File: config.mk
export PLATFORM = ihp-sg13g2
export DESIGN_NAME = program_sequencer
export DESIGN_NICKNAME = d
export VERILOG_FILES = /design/src/rtl/program_sequencer.sv
export SDC_FILE = /design/constraint.sdc
export NUM_CORES = 1
export LEC_CHECK = 0
export BUFFER_PORTS_ARGS = -buffer_cell sg13g2_buf_2
export CORE_AREA = 24 24 160 163
export DETAILED_ROUTE_END_ITERATION = 8
export DIE_AREA = 0 0 184 187
export PLACE_DENSITY = 0.54
export SYNTH_ARGS = -nofsm -noshare
export SYNTH_HDL_FRONTEND = slang
export SYNTH_SLANG_ARGS = --single-unit
export TNS_END_PERCENT = 20
File: constraint.sdc
create_clock -name i_clk -period 2.4 [get_ports i_clk]
set_input_delay 0.12 -clock i_clk [delete_from_list [all_inputs] [get_ports i_clk]]
set_output_delay 0.12 -clock i_clk [all_outputs]
set_load 0.01 [all_outputs]
File: src/rtl/program_sequencer.sv
// program_sequencer: fetch-stage PC with jump, relative branch and call/return via a return-address stack.
module program_sequencer #(
  parameter int ADDR_W      = 6,
  parameter int OFF_W       = 6,
  parameter int STACK_DEPTH = 4,
  parameter int RESET_ADDR  = 0
) (
  input  logic                             i_clk,
  input  logic                             i_rst,
  input  logic                             i_en,
  input  logic                             i_jmp,
  input  logic                             i_br,
  input  logic                             i_call,
  input  logic                             i_ret,
  input  logic [ADDR_W-1:0]                i_target,
  input  logic [OFF_W-1:0]                 i_offset,
  output logic [ADDR_W-1:0]                o_pc_out,
  output logic [ADDR_W-1:0]                o_pc_next,
  output logic [$clog2(STACK_DEPTH+1)-1:0] o_sp_count,
  output logic                             o_stack_full,
  output logic                             o_stack_empty,
  output logic                             o_err_ovf,
  output logic                             o_err_udf
);
  localparam int SP_W = $clog2(STACK_DEPTH + 1);
  logic [ADDR_W-1:0] r_pc;
  logic [SP_W-1:0]   r_sp;
  logic              r_ovf;
  logic              r_udf;
  // Sized to the full pointer range so the pointer indexes it without truncation.
  logic [ADDR_W-1:0] r_stack [2**SP_W];
  logic [ADDR_W-1:0] w_inc;
  logic [ADDR_W-1:0] w_br;
  logic [ADDR_W-1:0] w_top;
  logic [SP_W-1:0]   w_sp_dec;
  logic              w_full;
  logic              w_empty;
  logic              w_do_ret;
  logic              w_do_call;
  logic              w_push;
  logic              w_pop;
  assign w_inc     = r_pc + ADDR_W'(1);
  assign w_br      = r_pc + ADDR_W'($signed(i_offset));
  assign w_full    = r_sp == SP_W'(STACK_DEPTH);
  assign w_empty   = r_sp == '0;
  assign w_sp_dec  = r_sp - SP_W'(1);
  assign w_top     = r_stack[w_sp_dec];
  assign w_do_ret  = i_en & i_ret;
  assign w_do_call = i_en & ~i_ret & i_call;
  assign w_push    = w_do_call & ~w_full;
  assign w_pop     = w_do_ret & ~w_empty;
  assign o_pc_next = !i_en  ? r_pc :
                     i_ret  ? (w_empty ? w_inc : w_top) :
                     i_call ? (w_full ? w_inc : i_target) :
                     i_jmp  ? i_target :
                     i_br   ? w_br : w_inc;
  always_ff @(posedge i_clk) begin
    if (!i_rst) begin
      r_pc  <= ADDR_W'(RESET_ADDR);
      r_sp  <= '0;
      r_ovf <= 1'b0;
      r_udf <= 1'b0;
    end else begin
      r_pc  <= o_pc_next;
      r_sp  <= w_push ? r_sp + SP_W'(1) : w_pop ? w_sp_dec : r_sp;
      r_ovf <= r_ovf | (w_do_call & w_full);
      r_udf <= r_udf | (w_do_ret & w_empty);
    end
  end
  always_ff @(posedge i_clk) begin
    if (i_rst && w_push) r_stack[r_sp] <= w_inc;
  end
  assign o_pc_out      = r_pc;
  assign o_sp_count    = r_sp;
  assign o_stack_full  = w_full;
  assign o_stack_empty = w_empty;
  assign o_err_ovf     = r_ovf;
  assign o_err_udf     = r_udf;
endmodule

# Word-level counts from Yosys, hierarchy flattened
# Memory sizes are Yosys's and may differ from the RTL's.
# Index checks and enable logic that the tools add are counted.
totals:
  in_bits: 19
  out_inout_bits: 19
  memories: 1
  elab_cells: 36
  reg_bits: 11
  ram_bits: 48
op_classes:
  n_eq_ne: 1
  addsub: 4
  n_mux: 11
  reduce_logical: 3
  bitwise_logic: 12
memory_table:
  columns: ["memory", "words", "width", "read_ports", "rd_ports_with_merged_regs", "write_ports", "line", "text"]
  rows:
  - ["r_stack", 8, 6, 1, 0, 1, "31", "logic [ADDR_W-1:0] r_stack [2**SP_W];"]
ops:
  columns: ["cell", "n"]
  rows:
  - ["6-bit 2-to-1 mux", 7]
  - ["1-bit AND", 7]
  - ["6-bit by 1-bit adder with 6-bit output (second input constant)", 1]
  - ["6-bit adder", 1]
  - ["3-bit 2-to-1 mux", 2]
  - ["3-bit by 1-bit adder with 3-bit output (second input constant)", 1]
  - ["3-bit == test (second input constant)", 1]
  - ["3-bit zero test", 1]
  - ["1-bit inverter", 3]
  - ["3-bit by 1-bit subtractor with 3-bit output (second input constant)", 1]
  - ["1-bit 2-to-1 mux", 2]
  - ["1-bit bitwise OR", 2]
  - ["2-bit nonzero test", 1]
  - ["1-bit logical AND", 1]

# Logic depth before layout (Yosys ltp)
# Gate-level depths: netlist of run 1.
depth:
  ltp_word: 7
  mapped_depth: 9
  ltp_nobuf: 7

# Worst setup path after synthesis of run 1
# Ideal clock, no wire load.
synth_path:
  path_kind: "reg-to-output"
  start: "register r_pc[1] (netlist: o_pc_out[1])"
  end: "output port o_pc_next[4]"
  path_stages_with_launch: 8
  arrival_ns: 1.199
  path_slack_ns: 1.081
  required_ns: 2.280
  path_buffers: 1
  path_cell_list: "dfrbpq_1 buf_8 and4_2 xnor2_1 nand2b_1 nand3_1 nor4_2 nand2_1"
synth_between:
  elab_chain_cells: 6
  word_cells_on_any_way: 9
  classes_between: "add/sub (2); mux (7)"
synth_lines:
  columns: ["item", "line", "text"]
  rows:
  - ["start: declaration", "26", "logic [ADDR_W-1:0] r_pc;"]
  - ["start signal: assignment", "59", "r_pc <= ADDR_W'(RESET_ADDR);"]
  - ["start signal: assignment", "64", "r_pc <= o_pc_next;"]
  - ["6-bit by 1-bit adder with 6-bit output / 6-bit adder (equally long branches)", "42, 43", null]
  - ["6-bit 2-to-1 mux", "56", "i_br ? w_br : w_inc;"]
  - ["6-bit 2-to-1 mux", "55", "i_jmp ? i_target :"]
  - ["6-bit 2-to-1 mux", "54", "i_call ? (w_full ? w_inc : i_target) :"]
  - ["6-bit 2-to-1 mux *", "53", "i_ret ? (w_empty ? w_inc : w_top) :"]
  - ["6-bit 2-to-1 mux *", "52", "assign o_pc_next = !i_en ? r_pc :"]
  - ["end: declaration", "18", "output logic [ADDR_W-1:0] o_pc_next,"]
# Every way passes the cells marked *; elsewhere a longest branch is shown, timed or not.

# Worst setup path after layout of run 1
layout_path:
  start: "register r_pc[0] (netlist: o_pc_out[0])"
  end: "output port o_pc_next[4]"
# The elaborated chain is that of the path after synthesis.

==> out/summary.txt, run 1 <==
Crit-path cells: buf_1, and4_2, xnor2_1, buf_1, nand2b_1, nand3_1, nor4_2, nand2_1, buf_2
Slowest cell on the critical path: and4_2
Hpwl dp: 9.172 mm
Status: finished clean
Die area: 34,410 µm²
Slew Limit Fails: 0
# diodes: 0
Clock latency on the worst-skew pair: 0.24 ns
Flop2flop setup slack: 0.77 ns
Die X: 184 µm
Library cells used by synthesis: 29
Hold slack: 0.09996 ns
First-pass GRT wire length: 18.04 mm
Crit-path max FO: 8
I/O pins: 38
Routed vias: 2,631
Sink Count: 47
GP Congestion: 0.4839
Period Utilization, post-route: 78.72%
Number of buffers added on ports: 37
Synth Area per Inst: 15.12 µm²
Data required, critical path: 2.28 ns
Wire per inst: 25.96 µm
Share of layout cells above drive strength 1: 10.84%
Worst hold path depth: 2
Crit path top cell by count: buf_1
# Taps: 0
Routed vias/inst: 5.939
Largest delay share family, worst path: simple AND/OR/NAND/NOR gates
# Post-CTS Setup Buffers: 0
Post-route DRC: 0
Register area share after synthesis: 43.90%
Ys Warns: 2
Worst hold path type: input pin to register
GR Layer Usage Metal3: 7.179%
DIE HEIGHT: 187 µm
Total grt overflow: 0
Fin crit period: 1.889 ns
Top_reg_cell synth: dfrbpq_1
R2r worst-path depth: 6
Htree depth: 3
Buffers plus inverters on the worst setup path: 3
Critical path arrival: 1.77 ns
Max Clk Rate: 529.3 MHz
Critical path class: register to output pin
Post-CTS sizing: 0
Slew of the pin with the lowest slew margin: 0.5961 ns
# setup viols final: 0
Netlist Area Pre-Place: 5245 µm²
CTS tree: done
RSZ-0062 raised after global routing: false
Worst slew margin: 76.23%
Util after Layout: 32.52%
Total Routing Usage GR: 4.600%
Most frequent cells in the layout: 47 x a21oi_1, 47 x dfrbpq_1, 47 x tiehi, 45 x nor2_1, 37 x buf_2
Skew final: 0.007150 ns
Core box area: 18,490 µm²
FP Rows: 36
Hold Buf Count CTS: 0
CTS root buffer: buf_4
CTS Buffer Depth: 2
Vias in the first global route: 2,748
Area Growth Syn to Fin: 14.60%
Worst r2r src: o_sp_count[1]
Metal4 global-route usage: 0%
Fin nets: 463
Drt first pass iters: 4
Initial antenna violation count: 0
Pin count of the biggest net entering global routing: 9
Critical Path Source Type: register
VDD IR max: 2.644 mV
Max Cap Viol: 0
Crit path largest cell delay: 0.26 ns
Synth Register Bits: 47
Leakage Power: 791.5 nW
Crit end category: output pin
Max-fanout violation count: 0
Hold_sp: i_rst
Antenna viol nets, final: 0
Power Density: 300.3 nW/µm²
GRT busiest layer: Metal2
Detailed Route Iter0 Violations: 105
Post-Syn Instances: 347
Critical register-to-register path endpoint: r_stack[2][5]
Grt Metal2 use: 11.78%
CTS buffer count: 9
WHS Endpoint: o_pc_out[2]
Final WL: 11.50 mm
Reg clk slew, reported paths: 0.05 ns
Initial Utilization: 28.38%
Final hold vios: 0
Setup_tns: 0 ns
==> registers in the layout, summed over array words and instances, names as in the netlist <==
name,flops
r_stack,36
o_pc_out,6
o_sp_count,3
o_err_ovf,1
o_err_udf,1
==> final cells by class <==
cell class	instances	area, µm²
clock buffers	9	130.6
tie cells	47	341.1
fillers	1262	12470
repair buffers	64	531.6
flip-flops and latches	47	2302
clock inverters	1	5.443
multi-input cells	262	2629
inverters	13	70.76
==> layer usage <==
layer	wire, µm	vias up
Metal1	-	1408
Metal2	6406	1187
Metal3	4936	36
Metal4	155	0
Metal5	0	-
==> Yosys cell counts, types with 9 or more instances <==
cell type / instances / area, µm²
and2_1: 9 / 81.65
dfrbpq_1: 47 / 2302
nand2b_1: 9 / 81.65
a221oi_1: 16 / 232.2
inv_1: 13 / 70.76
nor2_1: 45 / 326.6
o21ai_1: 24 / 217.7
buf_1: 9 / 65.32
nor3_1: 15 / 136.1
mux2_1: 16 / 290.3
buf_2: 12 / 108.9
nand2_1: 24 / 174.2
nand3_1: 10 / 90.72
a21oi_1: 47 / 426.4
==> how the worst max path moves through the flow <==
stage,start,cells past startpoint,endpoint,slack (ns)
finish,o_pc_out[0],9,o_pc_next[4],0.51
CTS,o_pc_out[0],9,o_pc_next[4],0.49
detailed placement,i_en,8,r_stack[2][5],0.75
global route,o_pc_out[0],9,o_pc_next[4],0.33
floorplan,o_pc_out[1],7,o_pc_next[4],1.08
global placement,o_sp_count[1],6,r_stack[2][5],0.77
==> power by group <==
| part | internal [mW] | switching (mW) | total, mW |
|---|---|---|---|
| logic | 0.112 | 0.147 | 0.260 |
| registers | 1.19 | 0.0401 | 1.23 |
| clock network | 0.139 | 0.178 | 0.318 |
| total | 1.44 | 0.366 | 1.81 |
==> logic make-up after synthesis <==
group	Yosys count	share of synthesized area [%]
flip-flops	47	43.90
AND/OR/NAND/NOR	139	22.76
buffers and inverters	37	5.846
other	1	0.1384
AO/OA/AOI/OAI	96	18.78
XOR/XNOR	11	3.044
multiplexers	16	5.535
==> through the flow <==
stage | power, mW | std cells | area, µm² | worst slack (ns)
floorplan | 1.412 | 393 | 5579 | 1.081
global placement | 1.500 | 433 | 5875 | 0.7741
detailed placement | 1.503 | 433 | 5875 | 0.7526
CTS | 1.817 | 443 | 6011 | 0.4874
global route | 1.888 | 443 | 6011 | 0.3319
finish | 1.805 | 443 | 6011 | 0.5107
(Power assumes the default switching activity.)
==> run 2, diff against run 1 <==
--- a/config.mk
+++ b/config.mk
@@ -5,11 +5,12 @@
 export SDC_FILE = /design/constraint.sdc
 export NUM_CORES = 1
 export LEC_CHECK = 0
+export ABC_AREA = 1
 export BUFFER_PORTS_ARGS = -buffer_cell sg13g2_buf_2
-export CORE_AREA = 24 24 160 163
+export CORE_AREA = 24 24 157 160
 export DETAILED_ROUTE_END_ITERATION = 8
-export DIE_AREA = 0 0 184 187
-export PLACE_DENSITY = 0.54
+export DIE_AREA = 0 0 181 184
+export PLACE_DENSITY = 0.55
 export SYNTH_ARGS = -nofsm -noshare
 export SYNTH_HDL_FRONTEND = slang
 export SYNTH_SLANG_ARGS = --single-unit
==> constraint.sdc (replaced) <==
create_clock -name i_clk -period 1.6 [get_ports i_clk]
set_input_delay 0.08 -clock i_clk [delete_from_list [all_inputs] [get_ports i_clk]]
set_output_delay 0.08 -clock i_clk [all_outputs]
set_load 0.01 [all_outputs]
==> run 2 against run 1 <==
  * Power rose by 46%
  * First-iteration DRC count shrank 10%
  * Critical path depth is the same
  * Critical endpoint unchanged
  * Largest cell class unchanged
  * Worst setup slack got worse by 0.47 ns
  * Register-to-register slack worse by 0.56 ns
  * Synthesized cell count increased by 1.7%
  * Final cell count up 4.7%
==> out/summary.txt, run 2 <==
Largest delay share family, worst path: simple AND/OR/NAND/NOR gates
Worst hold path type: input pin to register
Die X: 181 µm
Slowest cell on the critical path: dfrbpq_1
Number of buffers added on ports: 37
Fill cell count: 1,186
Core box area: 17,590 µm²
Synth Area per Inst: 14.22 µm²
Largest family of logic cells by synthesized area: simple AND/OR/NAND/NOR gates
Util after Layout: 34.06%
Fin crit period: 1.555 ns
Top cells by area, synth: dfrbpq_1 46%, o21ai_1 12%, nand2_1 8.4%
# setup viols final: 0
Critical Path Source Type: register
Crit path top cell by count: buf_2
Post-Syn Instances: 353
Post-synthesis simple-gate area fraction: 22.20%
Most frequent cells in the layout: 65 x o21ai_1, 53 x nand2_1, 47 x tiehi, 44 x buf_2, 43 x dfrbpq_1
CTS tree: done
Commonest non-fill, non-tap cell in the layout: o21ai_1
Buffers plus inverters on the worst setup path: 3
Leakage Power: 742.1 nW
Cell taking the most area after synthesis: dfrbpq_1
Top_reg_cell synth: dfrbpq_1
Post-synth top cells: 65 x o21ai_1, 58 x nand2_1, 47 x dfrbpq_1
Sink Count: 47
Library cells used by synthesis: 29
Area Growth Syn to Fin: 19.38%
Hold slack: 0.03399 ns
Finished Layout Cells: 464
Max FFs per register: 36
Share of layout cells above drive strength 1: 21.55%
Critical path class: register to output pin
First-pass GRT wire length: 17.26 mm
Detailed Route Iter0 Violations: 94
Power Density: 441.1 nW/µm²
DP Area: 5717 µm²
CTS root buffer: buf_4
Area of the multi-input gates: 2410 µm²
Ys Warns: 2
CTS Buffer Depth: 2
Setup_tns: 0 ns
Fin nets: 484
Largest reg by FF count: r_stack
Crit end category: output pin
Total Routing Usage GR: 4.557%
Crit-path max FO: 7
Hpwl dp: 9.106 mm
DIE HEIGHT: 184 µm
Post-synthesis xor/xnor area fraction: 2.892%
Final design area excluding fillers: 5991 µm²
Slew Limit Fails: 0
Routed vias: 2,663
Final hold vios: 0
Slew of the pin with the lowest slew margin: 0.2850 ns
Synth Register Bits: 47
GP Congestion: 0.5005
Netlist Area Pre-Place: 5019 µm²
Reg clk slew, reported paths: 0.05 ns
RSZ-0062 raised after global routing: true
Period Utilization, post-route: 97.20%
Max Cap Viol: 0
I/O pins: 38
Multiplexer area fraction after synthesis: 0%
FP Rows: 35
Initial Utilization: 28.53%
Htree depth: 3
CTS buffer count: 9
Vias in the first global route: 2,677
Max-fanout violation count: 0
Crit path largest cell delay: 0.27 ns
Flop2flop setup slack: 0.21 ns
Total grt overflow: 0
Crit-path cells: buf_2, inv_1, nor2_1, nor2_2, a22oi_1, nor4_1, a221oi_1, nand2_1, buf_2
Max Clk Rate: 643.0 MHz
Drt first pass iters: 4
Wire per inst: 24.24 µm
Register area share after synthesis: 45.88%
VDD IR max: 11.25 mV
Compound-gate portion of the synthesized area: 22.12%
Die area: 33,300 µm²
Initial antenna violation count: 0
Post-route DRC: 0
Data required, critical path: 1.52 ns
Clock latency on the worst-skew pair: 0.23 ns
Critical path arrival: 1.48 ns
Routed vias/inst: 5.739
Placed Instances: 445
Worst slew margin: 88.63%
# Taps: 0
Final WL: 11.25 mm
Status: finished clean
# diodes: 0
Pin count of the biggest net entering global routing: 9
Most common cell in the netlist: o21ai_1
Post-synth top area share: 45.88%
Skew final: 0.005922 ns
FF/Latch Area: 2310 µm²
Antenna viol nets, final: 0
## run 2: cell count changes after synthesis, sizes merged, moves of 11 or more
cell   delta
nor2     -15
buf      -12
nor3     -11
a21oi    -12
nand2    +46
inv      +22
mux2     -16
o21ai    +41
## run 2: area by class of cell
type / count / area share, %
repair buffers: 67 / 9.721
clock inverters: 1 / 0.09085
clock buffers: 9 / 2.180
multi-input cells: 258 / 40.22
tie cells: 47 / 5.694
flip-flops and latches: 47 / 38.55
inverters: 35 / 3.543
## run 2: tightest hold or removal path, cell delays in order
cell	delay, ns
buf_2	0.08
o21ai_1	0.04
a21oi_1	0.03
## run 2: worst paths after layout
| check | from | to | cells after the start |
|---|---|---|---|
| setup / recovery | o_sp_count[0] | o_pc_next[4] | 9 |
| hold / removal | i_rst | o_sp_count[0] | 3 |
| setup reg to reg | o_sp_count[0] | r_stack[6][0] | 11 |
| hold reg to reg | o_err_ovf | o_err_ovf | 2 |
## run 2: through the flow
stage	worst slack (ns)	power [mW]
2_1_floorplan	0.3593	2.025
3_3_place_gp	0.2051	2.169
3_5_place_dp	0.1987	2.172
4_1_cts	-0.006435	2.644
5_1_grt	-0.06976	2.769
6_report	0.04476	2.643
## run 2: logic make-up (layout without fill, tap and decap cells)
kind of cell / count (synthesis) / after routing
simple gates: 133 / 133
xor+xnor: 10 / 10
compound gates: 115 / 115
other cells: 1 / 47
flops: 47 / 47
buf+inv: 47 / 112
## run 2: per-layer routing
metal	vias to the layer above	track usage, %	wire [µm]
Metal3	61	7.246	4765
Metal1	1399	-	-
Metal5	-	0	0
Metal4	0	0.1902	488
Metal2	1203	11.30	5992
## run 2: where the power goes
part	internal (mW)	switching (mW)	total, mW
combinational	0.149	0.244	0.394
clock	0.209	0.261	0.471
sequential	1.73	0.0476	1.78
total	2.09	0.553	2.64
## run 2: what timing repair did
action | 4_1_cts | 5_1_grt
gates resized for setup | 1 | 16
hold buffers | 0 | 0
setup endpoints to repair | 3 | 6
pin swaps | 1 | 5
setup buffers | 1 | 8
